==> src/rtl/draw_rect.sv <==
// Overlays a filled rectangle on a pixel stream with a two-stage pipeline.
// The top-left position is updated through a valid/ready handshake and
// takes effect only at the next frame start.
// Optional feature macro: DRAW_RECT_BORDER_EN adds a 1-pixel border in BORDER_COLOR.
module draw_rect #(
  parameter int unsigned RECT_W       = 64,
  parameter int unsigned RECT_H       = 48,
  parameter logic [11:0] RECT_COLOR   = 12'hF00,
  parameter logic [11:0] BORDER_COLOR = 12'hFFF
) (
  input  logic        clk,
  input  logic        rst,
  input  logic [10:0] vcount_in,
  input  logic        vsync_in,
  input  logic        vblnk_in,
  input  logic [10:0] hcount_in,
  input  logic        hsync_in,
  input  logic        hblnk_in,
  input  logic [11:0] rgb_in,
  output logic [10:0] vcount_out,
  output logic        vsync_out,
  output logic        vblnk_out,
  output logic [10:0] hcount_out,
  output logic        hsync_out,
  output logic        hblnk_out,
  output logic [11:0] rgb_out,
  input  logic        pos_valid,
  input  logic [10:0] xpos,
  input  logic [10:0] ypos,
  output logic        pos_ready
);

  // Position state
  logic [10:0] x_act_q, y_act_q, x_pend_q, y_pend_q;
  logic        pend_q;

  // Stage 1 registers; vblnk_q doubles as the previous-vblnk register
  logic [10:0] vcount_q, hcount_q;
  logic        vsync_q, vblnk_q, hsync_q, hblnk_q;
  logic [11:0] rgb_q;
  logic        hit_q, border_q;

  logic [11:0] x_end, y_end, h_ext, v_ext;
  logic        hit_d, border_d, frame_start, accept;
  logic [11:0] rgb_d;

  assign pos_ready   = ~pend_q & ~rst;
  assign accept      = pos_valid & pos_ready;
  assign frame_start = vblnk_in & ~vblnk_q;

  // 12-bit bounds: the far edge can exceed the screen but never wraps to zero
  always_comb begin
    x_end = {1'b0, x_act_q} + 12'(RECT_W) - 12'd1;
    y_end = {1'b0, y_act_q} + 12'(RECT_H) - 12'd1;
    h_ext = {1'b0, hcount_in};
    v_ext = {1'b0, vcount_in};
    hit_d = (hcount_in >= x_act_q) && (h_ext <= x_end) &&
            (vcount_in >= y_act_q) && (v_ext <= y_end);
    border_d = 1'b0;
`ifdef DRAW_RECT_BORDER_EN
    border_d = (hcount_in == x_act_q) || (h_ext == x_end) ||
               (vcount_in == y_act_q) || (v_ext == y_end);
`endif
  end

`ifndef DRAW_RECT_BORDER_EN
  logic unused_border;
  assign unused_border = ^BORDER_COLOR;
`endif

  // Position handshake and frame-synchronous update of the active position
  always_ff @(posedge clk) begin
    if (rst) begin
      x_act_q  <= '0;
      y_act_q  <= '0;
      x_pend_q <= '0;
      y_pend_q <= '0;
      pend_q   <= 1'b0;
    end else if (accept) begin
      x_pend_q <= xpos;
      y_pend_q <= ypos;
      pend_q   <= 1'b1;
    end else if (frame_start && pend_q) begin
      x_act_q <= x_pend_q;
      y_act_q <= y_pend_q;
      pend_q  <= 1'b0;
    end
  end

  // Stage 1: register timing bus and hit test
  always_ff @(posedge clk) begin
    if (rst) begin
      vcount_q <= '0;
      vsync_q  <= 1'b0;
      vblnk_q  <= 1'b0;
      hcount_q <= '0;
      hsync_q  <= 1'b0;
      hblnk_q  <= 1'b0;
      rgb_q    <= '0;
      hit_q    <= 1'b0;
      border_q <= 1'b0;
    end else begin
      vcount_q <= vcount_in;
      vsync_q  <= vsync_in;
      vblnk_q  <= vblnk_in;
      hcount_q <= hcount_in;
      hsync_q  <= hsync_in;
      hblnk_q  <= hblnk_in;
      rgb_q    <= rgb_in;
      hit_q    <= hit_d;
      border_q <= border_d;
    end
  end

  // Stage 2 pixel select: blanking, then rectangle, then passthrough
  always_comb begin
    rgb_d = rgb_q;
    if (hblnk_q || vblnk_q) begin
      rgb_d = 12'h000;
    end else if (hit_q) begin
      rgb_d = border_q ? BORDER_COLOR : RECT_COLOR;
    end
  end

  // Stage 2: output registers
  always_ff @(posedge clk) begin
    if (rst) begin
      vcount_out <= '0;
      vsync_out  <= 1'b0;
      vblnk_out  <= 1'b0;
      hcount_out <= '0;
      hsync_out  <= 1'b0;
      hblnk_out  <= 1'b0;
      rgb_out    <= '0;
    end else begin
      vcount_out <= vcount_q;
      vsync_out  <= vsync_q;
      vblnk_out  <= vblnk_q;
      hcount_out <= hcount_q;
      hsync_out  <= hsync_q;
      hblnk_out  <= hblnk_q;
      rgb_out    <= rgb_d;
    end
  end

endmodule

==> config.mk <==
export PLATFORM = asap7
export DESIGN_NAME = draw_rect
export DESIGN_NICKNAME = d
export VERILOG_FILES = /design/src/rtl/draw_rect.sv
export SDC_FILE = /design/constraint.sdc
export NUM_CORES = 1
export LEC_CHECK = 0
export BUFFER_PORTS_ARGS = -buffer_cell BUFx2_ASAP7_75t_R
export CAP_MARGIN = 20
export CORE_ASPECT_RATIO = 0.9
export CORE_MARGIN = 1
export CORE_UTILIZATION = 40
export CORNER = BC
export CTS_CLUSTER_SIZE = 24
export DETAILED_ROUTE_END_ITERATION = 10
export PLACE_DENSITY_LB_ADDON = 0.25
export SETUP_SLACK_MARGIN = 2.0
export SLEW_MARGIN = 20
export SYNTH_ARGS = -nofsm -noshare
export SYNTH_HDL_FRONTEND = slang
export SYNTH_SLANG_ARGS = --single-unit
==> constraint.sdc <==
# times in ps, capacitances in fF
create_clock -name clk -period 660 [get_ports clk]
set_clock_uncertainty 5 [all_clocks]
set_input_delay 132 -clock clk [delete_from_list [all_inputs] [get_ports clk]]
set_output_delay 132 -clock clk [all_outputs]
set_load 2 [all_outputs]
Word-level counts from Yosys, hierarchy flattened
Cells that the tools add are included.

operators by class
  add/sub/neg operators = 4
  order comparisons = 4
  muxes and demuxes = 3
  bitwise gates (word level) = 7
  reductions and logical operators = 9

operator list
  cell                     number
  $le A11 B12 Y1           2
  $sub A12 B1 Y12 const B  2
  $ge A11 B11 Y1           2
  $add A11 B6 Y12 const B  1
  $add A11 B7 Y12 const B  1
  $mux W12                 1
  $logic_and A1 B1 Y1      4
  $not A1 Y1               4
  $and A1 B1 Y1            3
  $reduce_or A3 Y1         1
  $mux W1                  2
  $reduce_and A2 Y1        1
  $reduce_bool A2 Y1       1
  $reduce_or A2 Y1         1
  $logic_or A1 B1 Y1       1

word-level totals
  register bits = 122
  input bits = 63
  output and inout bits = 39
  word-level logic and storage cells = 48

Logic depth before layout (Yosys ltp)
Gate-level depths: netlist of the first run.

  word-level depth = 6
  mapped depth = 10
  gate-level depth less buffers = 8

Worst setup path after synthesis of the first run
No wires, ideal clock.

  path type = input port to output port
  from = input port rst
  to = output port pos_ready
  arrival time = 193.3 ps
  required time = 523.0 ps
  path slack = 329.7 ps
  cell stages on the path = 3
  buffers on the path = 1
  cells stage by stage = INVx1 > BUFx2 > AND2x2

between the ends
  longest elaborated chain between the ends = 2

ends and longest elaborated chain
  element             line  text
  start: declaration  12    input logic rst,
  $not A1 Y1          47    assign pos_ready = ~pend_q & ~rst;
  $and A1 B1 Y1       47
  end: declaration    30    output logic pos_ready

Every way passes these cells.

Worst setup path after layout of the first run
Same ends and word-level chain as after synthesis.

==> results of run 1 <==
[kinds of logic after synthesis]
group	after synthesis
buffers and inverters	140
AOI/OAI and AO/OA	132
DFF	122
xor gates and xnor gates	18
adders and majority gates	13
and+or+nand+nor	202
[registers in the layout, indices dropped and copies added, names as in the netlist, 11 cells and up]
signal and flops:
hcount_out 11, hcount_q 11, rgb_out 12, rgb_q 12, vcount_out 11, vcount_q 11, x_act_q 11, x_pend_q 11
y_act_q 11, y_pend_q 11
[worst paths after layout]
path | to | slack, ps | depth (start not counted)
hold reg to reg | vcount_out[5] | 26 | 1
setup reg to reg | hit_q | 385 | 8
setup / recovery | pos_ready | 197 | 6
hold / removal | vcount_out[5] | 26 | 1
[layer usage]
layer | share of wire | global-route usage
M7 | 0 | 0
M6 | 0 | 0
M5 | 0.050 | 0.0278
M4 | 0.11 | 0.0354
M3 | 0.40 | 0.102
M2 | 0.44 | 0.158
[power by group through the flow]
stage | clock [mW] | combinational, mW | sequential, mW
6_report | 0.335 | 0.104 | 0.309
5_1_grt | 0.349 | 0.109 | 0.310
4_1_cts | 0.339 | 0.104 | 0.309
3_5_place_dp | 0 | 0.104 | 0.317
3_3_place_gp | 0 | 0.103 | 0.317
2_1_floorplan | 0 | 0.0918 | 0.312
[worst reg2reg max path, stage delays in order, from the launching register on]
cell and delay (ps):
DFFHQNx1 66, NOR3x2 19, AOI22x1 34, NOR2x1 30, OA21x2 22, OR5x1 32, OR4x1 28, AND3x2 14
AOI211x1 12
[placed cells by master (no fill, tap or decap), types with 11 or more instances in the layout]
master,instances
NAND2x1,30
MAJx2,13
AO21x1,36
DFFHQNx1,122
AND2x2,50
OAI21x1,13
BUFx2,101
OA21x2,18
OA211x2,34
BUFx10,16
INVx1,98
AND3x1,11
OR2x2,15
OR3x1,32
XNOR2x2,13
NOR2x1,44
[stage by stage]
stage	power (mW)	utilization	setup WS, ps
3_5_place_dp	0.421	0.445	201
2_1_floorplan	0.404	-	330
3_3_place_gp	0.419	0.445	205
6_report	0.748	0.474	197
5_1_grt	0.768	0.474	201
4_1_cts	0.752	0.474	210
[layout make-up]
| class | instances | area share |
|---|---|---|
| inverter | 98 | 0.0455 |
| clock buffer | 21 | 0.0488 |
| timing repair buffer | 104 | 0.0809 |
| clock inverter | 10 | 0.0121 |
| sequential | 122 | 0.378 |
| multi-input combinational | 365 | 0.405 |
| tap | 98 | 0.0303 |
==> summary by stage, run 1 <==
Outcome
The flow ran to the end, and the final reports show no timing, DRC or antenna violations.

Clock network
Counting along the longest clock path gives a buffer depth of 2. After clock tree synthesis, the setup repair step added 0 buffers. Clock-pin slew was measured on the worst setup and hold paths at 13 ps. The CTS tree is built.

The number of hold buffers added after CTS is 0. The deepest level of the CTS H-tree is 4. For the worst-skew pair, the clock arrives at the later sink with an insertion delay of about 60 ps. The count of cells resized by post-cts repair is 0. TritonCTS created 17 clock buffers.

The number of sinks driven by the clock tree is ~120. The root buffer cell is BUFx4.

Drt
The total routed wire length on the M2 layer is around 600 um. The first-pass iteration count of the detailed router is 4. The final layout contains routed wiring with a total length of between 1 and 1.5 mm. The remaining number of nets flagged by the antenna check after routing is 0. The detailed router placed roughly 5100 vias in this run. The final routed wire length divided by cell count is ~1.7 um. After detailed routing, the number of vias per cell comes to around 6.2.

The total length of routed M3 wires is approximately 540 um. For this block, the initial DRC count from the detailed router was a little over 60. The final routed DRC violation total is 0.

Wire segments on M4 add up to ~150 um in the final route.

Cells and area
The final instance area is roughly 94 um2. Compared with the post-synthesis result, the final layout area differs by 15.6%. In the final layout, flip-flops and latches occupy around 36 um2.

After filler insertion, the fill cell instance count of the layout stands at between 900 and 1000. The repair_antennas step left the layout with diodes totalling 0. At the end of the flow, the number of nets in the layout was a little under 800. The count of cells in the finished layout, fillers not included, comes to 818.

The multi-input gate area in the final layout is 38.1 um2. In the final layout, the share of cells above drive strength 1 is 0.404.

Floorplan
The die area is between 200 and 300 um2. The I/O pin total is 102. The initial utilization of the core area, before any placement, comes to 0.410. The floorplan has 49 rows.

The vertical die dimension is around 16 um. The core footprint is ~200 um2. The floorplan step set the die width to ~17 um.

GRT
For this run the aggregate overflow at the end of global routing stands at 0. For this run, the total global-route usage over all layers was measured as 0.0647. Entering global routing, the biggest net connects 65 pins. The number of global-route vias before repair is 4806. The first global-routing pass estimated approximately 2.2 mm of wire.

Timing
In this run the tightest slew margin relative to its limit is 0.338. Setup repair after global routing left no endpoint under its margin. The final setup violation count is 0. The final-report max-slew violation count was 0. Derived from the worst setup path, the maximum achievable clock frequency is approximately 2.2 GHz. Dividing the final minimum period by the clock period gives 0.701. Summed over all failing endpoints, the final setup total negative slack is 0 ps. The total count of hold-check failures in the final report came to 0.

The actual transition at the worst max-transition pin is between 200 and 250 ps. Hold timing on the final database bottoms out at a slack of 25.5 ps. The minimum clock period is approximately 460 ps.

Power and ir drop
IR analysis of the VDD net gives a maximum drop of ~2.7 mV. The sequential share of power is 0.413. The switching fraction of total power is 0.254.

Dividing total power by cell area gives a power density of 7940 mW/mm2. The share of total power dissipated in combinational logic is 0.139. The analysis attributes to cell leakage a power of between 60 and 70 nW. The power dissipated by switching net loads is between 0.15 and 0.2 mW. The share of total power dissipated in the clock network is 0.448. The cell-internal power is ~0.56 mW.

Yosys
For this run, the number of Yosys warnings is 1. After synthesis, the mean cell area works out to about 0.13 um2. The number of nets produced by synthesis is 690. Counting every instance in the synthesized netlist gives between 600 and 700. The synthesized design spends more area on one cell type than any other, namely DFFHQNx1.

The share of the Yosys chip area taken by registers is 0.436. Of the total synthesized cell area, the portion taken by XOR and XNOR cells is 0.0358. DFFHQNx1 is the most common cell in the netlist.

The number of distinct standard cells referenced by the synthesized netlist is 43. The mapped cell area is around 82 um2. The post-synthesis sequential element count is ~120. Counting flops with an async set or reset pin after synthesis yields a share of 0. Among all flip-flop cells after synthesis, the most frequent one is DFFHQNx1. After synthesis, the cell types taking the most area are DFFHQNx1 44%, AND2x2 5.4%, INVx1 5.3%.

The area share of and/or/nand/nor cells after synthesis is 0.228. The fraction of the mapped netlist area in adder cells is 0.0209. By count the netlist is led by 122 x DFFHQNx1, 98 x INVx1, 50 x AND2x2, 44 x NOR2x1, 36 x AO21x1. The combinational family with the most area after synthesis is simple AND/OR/NAND/NOR gates. The post-synthesis compound-gate area fraction is 0.183. The fraction of synthesized cell area taken by the top area cell type is 0.436.

Placement
The half-perimeter wire length after detailed placement is 1.03 mm. The last weighted congestion value of the routability-driven placer is approximately 0.55. The total placed instance area is approximately 88 um2. After detailed placement, the design holds a cell count of about 790.

In this run the tool buffered the top-level ports with roughly 100 buffer cells.

Min path
The worst hold path begins at vcount_q[5]. The worst hold path belongs to the class reg2reg.

Setup path
The signal on the critical path passes through BUFx2, BUFx3, INVx1, BUFx3, AND2x2, BUFx2. The critical path required time is between 500 and 600 ps. The startpoint kind of the worst setup timing path is an input pin. Among cell families on the critical path, the largest total delay comes from buffers and inverters.

The worst-path cell with the longest stage delay is BUFx3. The kind of capture point of the worst setup path is a primary output. By startpoint and endpoint, the worst setup path is classified as in2out. For this run, the slowest stage of the critical path takes approximately 48 ps.

The number of buffers and inverters on the critical path is 5. In this run the critical register-to-register path is launched from y_act_q[4]. The launch point of the critical path is rst. The endpoint arrival time on the critical path is around 330 ps. Of all nets on the critical path, the largest fanout is 64.

Run
The reported max-cap violation count is 0.
No activity file was read; power rests on OpenSTA's default activity.
==> inputs of run 2 (changes only) <==
clock period = 481 ps   (was 660 ps; I/O delays follow)
==> run 2 against run 1 <==
Critical path depth decreased by 2. Power increased by 36%. Sequential share of layout area increased by 0.053 points. Combinational power increased by 37%. Global-route usage increased by 0.093 points. Sequential power increased by 37%. Design area decreased by 0.14%. Setup slack improved by 5.2 ps. Critical path type unchanged. Critical endpoint unchanged.
==> summary by stage, run 2 (synthesis gave the netlist of run 1 again) <==
Outcome
The flow ran to the end, and the final reports show no timing, DRC or antenna violations.

Cells and area
Leaving out fill and tap cells, the most frequent cell in the layout is DFFHQNx1. In the final layout, the registers with the most flip-flops are rgb_out x12, rgb_q x12. The final antenna diode count is 0 (unchanged). The net count reported at finish was 773 (+0.26%).

The share of cells above drive strength 1 is 0.407 (+0.00247). The final instance area was 94.1 um2 (-0.14%). The area growth from synthesis to layout is 15.4%. Leaving out fill and tap cells, the most frequent cells in the layout are 122 x DFFHQNx1, 104 x BUFx2, 98 x INVx1, 50 x AND2x2, 44 x NOR2x1.

Setup path
The critical path required time is 380 ps (-143 ps). The startpoint kind of the worst setup timing path is an input pin. The logic depth of the worst register-to-register path came to 8 (unchanged).

The worst register-to-register path ends at hit_q. The class of the most critical setup path is in2out. The worst reg-to-reg setup slack is 209 ps (-176 ps).

The worst setup path is captured at a primary output. The endpoint arrival time on the critical path is 177 ps (-148 ps). The launch instance of the worst register-to-register path is y_act_q[4]. The maximum fanout along the worst path came to 14 (-78%).

Clock network
The count of cells resized by post-cts repair is 0 (unchanged). The root buffer cell is BUFx4. The number of sinks driven by the clock tree came to 122 (unchanged). The clock buffer count from CTS is 17 (unchanged). The deepest level of the CTS H-tree is 4 (unchanged). The clock latency of the later-clocked register in the worst-skew pair is 62 ps (about the same).

The clock slew at the register clock pins of the worst setup and hold paths came to 11 ps (-2 ps). The number of buffers inserted to repair setup after CTS is 0 (unchanged). The CTS tree is built. The clock tree buffer depth was 2 (unchanged). The number of hold buffers added after CTS is 0 (unchanged).

Timing
The total count of hold-check failures in the final report is 0 (unchanged). The worst path needs 279 ps of the cycle, external delays included. The final-report max-slew violation count is 0 (unchanged). Static timing analysis puts the maximum clock frequency at between 3 and 4 GHz. The actual transition at the worst max-transition pin was 134 ps (-77.6 ps). The accumulated negative setup slack is 0 ps (unchanged).

Setup repair after global routing left no endpoint under its margin. In the finished design, the share of the clock period the worst path needs comes to 0.579. The max-slew headroom at the worst pin is 0.581 (+0.242).

The final setup violation count is 0 (unchanged). The worst hold slack after final layout is 24.6 ps (-0.907 ps).

Drt
The violation count after the first detailed-route iteration was 128 (+110%). The remaining number of nets flagged by the antenna check after routing is 0 (unchanged). The total routed wirelength is 1.39 mm (+1.4%). The total routed wire length on the M2 layer came to 618 um (+2.1%).

The M4 wirelength from detailed routing is 139 um (-8.6%). The final routed wire length divided by cell count is 1.69 um (+1.0%). The total length of routed M3 wires was 554 um (+2.0%).

The detailed-route vias per instance came to 6.20 (+0.32%). The first-pass iteration count of the detailed router is 4 (unchanged). The total number of vias is 5091 (+0.69%).

The final routed DRC violation total is 0 (unchanged).

GRT
The number of global-route vias before repair is 4850 (+0.92%). The total track usage is 0.0656 (+0.000926). The global route total overflow came to 0 (unchanged). The maximum number of pins on one net before global-route repair came to 50 (-23%). The first-pass GRT wire length is 2.24 mm (+1.3%).

Power and ir drop
The power density over the cells is 10800 mW/mm2 (+36%). The worst IR drop on VDD is 4.42 mV (+66%). The reported leakage power is 60.2 nW (about the same). The overall power consumption was 1.02 mW (+36%).

Placement
The last weighted congestion value of the routability-driven placer was 0.547 (-0.82%). The number of port buffers was 101 (unchanged). The total placed instance area is 88.6 um2 (+0.20%). The half-perimeter wire length after detailed placement is 1.06 mm (+3.0%).

Run
The reported max-cap violation count is 0 (unchanged).

Floorplan
The die area is 265 um2 (unchanged). The core footprint was 199 um2 (unchanged). The initial standard-cell utilization of the core was 0.410 (unchanged).

The standard-cell row count was 49 (unchanged). The I/O pin total came to 102 (unchanged). The die width was 17.0 um (unchanged). The vertical die dimension is 15.5 um (unchanged).

Min path
The class of the most critical hold timing path is reg2reg. The startpoint identified for the worst hold timing path is vcount_q[9]. The terminating pin of the worst hold path is vcount_out[9]. The count of cells along the worst hold path is 1 (unchanged).
-- run 2: cell types whose count changed in the layout (fill, tap and decap cells not counted), sizes merged --
cell	before	now
BUF	125	131
CKINVDC	1	0
INV	107	105
-- run 2: metal layers --
| layer | vias to the layer above | share of wire | track usage |
|---|---|---|---|
| M1 | 2204 | - | - |
| M2 | 2599 | 0.45 | 0.162 |
| M3 | 237 | 0.40 | 0.105 |
| M4 | 51 | 0.10 | 0.0292 |
| M5 | 0 | 0.055 | 0.0311 |
| M6 | 0 | 0 | 0 |
| M7 | - | 0 | 0 |
-- run 2: cell type report --
cell class	instances	area (um2)
fill	1023	105
multi-input combinational	365	38.1
clock buffer	25	4.81
tap	98	2.86
sequential	122	35.6
inverter	98	4.29
clock inverter	7	0.612
timing repair buffer	106	7.80
-- run 2: per-stage QoR --
step           worst slack, ps  utilization  std cells
2_1_floorplan              202            -        627
3_3_place_gp               179        0.446        789
3_5_place_dp               174        0.446        789
4_1_cts                    202        0.474        821
5_1_grt                    198        0.474        821
6_report                   202        0.474        821
-- run 2: report_power, final --
| part | switching (mW) | internal (mW) | total (mW) |
|---|---|---|---|
| Sequential | 0.0184 | 0.406 | 0.424 |
| Combinational | 0.0661 | 0.0761 | 0.142 |
| Clock | 0.165 | 0.283 | 0.449 |
-- run 2: how the worst max path moves through the flow --
stage	from	endpoint	depth (start not counted)
6_report	rst	pos_ready	4
5_1_grt	rst	pos_ready	4
4_1_cts	rst	pos_ready	4
3_5_place_dp	rst	y_pend_q[1]	8
3_3_place_gp	rst	y_pend_q[2]	8
2_1_floorplan	hcount_in[7]	hit_q	9
-- run 2: critical path: stages --
cell    delay, ps
BUFx2          12
INVx1          26
AND2x2         25
BUFx2          16
==> inputs of run 3 (changes only) <==
ABC_AREA = 1   (was unset)
clock period = 250 ps   (was 481 ps; I/O delays follow)
==> run 3 against run 2 <==
Combinational power increased to 2.5 times the previous value. Core utilization increased by 2.2 points. First-iteration DRC count decreased by 64%. Clock-buffer cell count increased by 2. Hold slack got worse by 21 ps. Area after synthesis increased by 4.9%. Critical path type is now reg2reg. Largest power group unchanged.
==> summary by stage, run 3 <==
Setup path
The number of buffers and inverters on the critical path was 3 (unchanged). The class of the most critical setup path is reg2reg. The critical path required time is 298 ps (-82 ps). The kind of capture point of the worst setup path is a register. The critical path goes through INVx8, NOR2x2, OAI21x1, BUFx6f, AOI21x1, INVx2, NAND3x1, NAND2x1, NOR3x1, NAND3x1, AOI21x1, NOR2x2. The startpoint kind of the worst setup timing path is a register. Among cell families on the critical path, the largest total delay comes from simple AND/OR/NAND/NOR gates. The stage delay of the slowest cell on the critical path is 55 ps (+29 ps). The maximum fanout along the worst path is 5 (-9). The endpoint arrival time on the critical path is 287 ps (+110 ps).

The slowest stage of the critical path is the DFFHQNx2 cell.

Yosys
By area the synthesized netlist is led by DFFHQNx1 42%, NOR2x1 8.2%, INVx1 6.4%. The number of warnings printed during yosys synthesis is 1 (unchanged). The mapped cell area was 85.5 um2 (+4.9%). The post-synthesis cell type with the largest combined area is DFFHQNx1. The number of standard cells after synthesis is 672 (+7.2%). The leading register cell type out of synthesis is DFFHQNx1. Among all cell types in the netlist, the one instantiated most often is INVx1. The number of distinct standard cells referenced by the synthesized netlist was 35 (-19%).

The share of synthesized registers carrying an async set or reset is 0 (unchanged). The post-synthesis sequential element count is 122 (unchanged). The fraction of synthesized cell area taken by the top area cell type is 0.416 (-0.0202).

The number of nets produced by synthesis is 735 (+6.5%). By count the netlist is led by 126 x INVx1, 122 x DFFHQNx1, 80 x NOR2x1, 46 x OA21x2, 39 x AND2x2. The sequential area share after synthesis is 0.416 (-0.0202).

The average cell area after synthesis is 0.127 um2 (-2.2%).

Cells and area
In the layout the commonest cells are 146 x BUFx2, 126 x INVx1, 121 x DFFHQNx1, 80 x NOR2x1, 46 x OA21x2. The net count reported at finish is 894 (+16%). The most frequent standard cell in the layout excluding fill and tap cells is BUFx2. The area growth from synthesis to layout is 22.5%. The filler cell count came to 1105 (+8.0%). The final instance area is 105 um2 (+11%). The final antenna diode count came to 0 (unchanged).

The multi-input gate area in the final layout is 41.7 um2 (+9.3%). The share of cells above drive strength 1 is 0.394 (-0.0131). The largest registers in the layout are rgb_out x12, rgb_q x12. The sequential standard cell area is 35.6 um2 (about the same).

Power and ir drop
The power density over the cells came to 20200 mW/mm2 (+87%). The reported leakage power is 67.0 nW (+11%). The worst IR drop on VDD was 6.01 mV (+36%).

Min path
In this run the worst hold path is classified as in2reg.

Drt
The violation count after the first detailed-route iteration was 46 (-64%). The final routed DRC violation total is 0 (unchanged). The total routed wirelength is 1.55 mm (+11%). The detailed-route vias per instance was 5.99 (-3.3%).

The remaining number of nets flagged by the antenna check after routing is 0 (unchanged). The final routed wire length divided by cell count was 1.64 um (-3.0%). The first-pass iteration count of the detailed router was 2 (-2). The total number of vias came to 5652 (+11%).

Placement
The last weighted congestion value of the routability-driven placer is 0.554 (+1.2%). The minimum setup slack after placement is -0.954 ps (-175 ps). The total placed instance area is 95.5 um2 (+7.8%). The half-perimeter wire length after detailed placement came to 1.19 mm (+13%). The number of port buffers was 101 (unchanged).

Timing
The final-report max-slew violation count came to 0 (unchanged). Based on the critical path, the design can be clocked at up to 4.18 GHz. Setup repair after global routing left no endpoint under its margin. The final setup violation count came to 0 (unchanged). The max-slew headroom at the worst pin is 0.717 (+0.136).

The total count of hold-check failures in the final report is 0 (unchanged). The worst setup slack after layout is 10.9 ps (-192 ps). The accumulated negative setup slack is 0 ps (unchanged). The worst hold slack after final layout is 3.55 ps (-21.1 ps).

The minimum clock period is around 240 ps. The final clock period utilization by the worst path is 0.956. The actual transition at the worst max-transition pin is 90.6 ps (-43.6 ps).

Floorplan
The I/O pin total came to 102 (unchanged). The die area is 276 um2 (+4.3%). The vertical die dimension is 15.9 um (+2.1%). The initial standard-cell utilization of the core is 0.405 (-0.00565).

The die width is 17.4 um (+2.1%). The standard-cell row count is 51 (+4.1%). The core footprint is 211 um2 (+6.3%).

GRT
The first-pass GRT wire length is 2.56 mm (+14%). The total track usage is 0.0730 (+0.00740). The number of global-route vias before repair came to 5773 (+19%). The global route total overflow is 0 (unchanged). The maximum number of pins on one net before global-route repair was 66 (+32%).

Clock network
The deepest level of the CTS H-tree is 4 (unchanged). The clock tree buffer depth is 2 (unchanged). Clock tree synthesis selected as its root buffer the cell BUFx4. The CTS tree is built.

The clock slew at the register clock pins of the worst setup and hold paths came to 11 ps (about the same). The clock latency of the later-clocked register in the worst-skew pair was 62 ps (about the same). The clock buffer count from CTS is 17 (unchanged).

The number of sinks driven by the clock tree is 122 (unchanged).

Outcome
The flow ran to the end, and the final reports show no timing, DRC or antenna violations.

Run
The reported max-cap violation count came to 0 (unchanged).
[run 3: cell types whose count changed after synthesis, sizes merged, moves of 13 or more]
cell   change
OR3       -32
OR2       -14
OA21      +28
AND3      +16
AOI21     +21
OA211     -33
NAND3     +13
BUF       -14
INV       +32
NOR2      +44
[run 3: cell families (layout without fill, tap and decap cells)]
| kind of cell | count (synthesis) | in the layout | synth area share |
|---|---|---|---|
| xor+xnor | 17 | 17 | 0.0321 |
| simple gates | 226 | 226 | 0.265 |
| flops | 122 | 122 | 0.416 |
| buf+inv | 158 | 327 | 0.0965 |
| compound gates | 142 | 142 | 0.180 |
| fa+ha+maj | 7 | 7 | 0.0107 |
[run 3: area by class of cell]
cell class                      instances  area share
Multi-Input combinational cell        392       0.398
Sequential cell                       122       0.340
Timing Repair Buffer                  168       0.122
Inverter                              130      0.0558
Clock buffer                           27      0.0550
Tap cell                              102      0.0284
Clock inverter                          2     0.00139
[run 3: per-stage QoR]
stage	util	cells	total power, mW
final	0.496	943	2.11
after global routing	0.496	943	2.17
after CTS	0.495	940	2.13
after detailed placement	0.452	870	1.17
after global placement	0.452	870	1.16
after floorplan	-	672	1.10
[run 3: path summary, 6_finish.rpt]
check | startpoint | endpoint | slack, ps | depth (start not counted)
setup / recovery | y_act_q[2] | hit_q | 11 | 12
hold / removal | vcount_in[3] | vcount_q[3] | 4 | 2
hold reg to reg | hcount_q[5] | hcount_out[5] | 25 | 1
setup reg to reg | y_act_q[2] | hit_q | 11 | 12
[run 3: where the power goes]
| part | internal, mW | switching [mW] |
|---|---|---|
| sequential | 0.780 | 0.0207 |
| clock | 0.650 | 0.303 |
| combinational | 0.167 | 0.192 |
[run 3: timing repair]
item | CTS | global route
endpoints found under the hold margin | 41 | 2
pin swaps | 0 | 1
setup endpoints to repair | 1 | 1
gates cloned | 0 | 0
resized for setup | 1 | 1
setup buffers | 0 | 1
hold buffers | 41 | 2
[run 3: layer usage]
layer	GRT usage	vias up	routed length [um]
M4	0.0309	77	100
M2	0.146	2960	596
M6	0	0	0
M7	0	-	0
M1	-	2411	-
M5	0.0270	0	77
M3	0.152	204	772
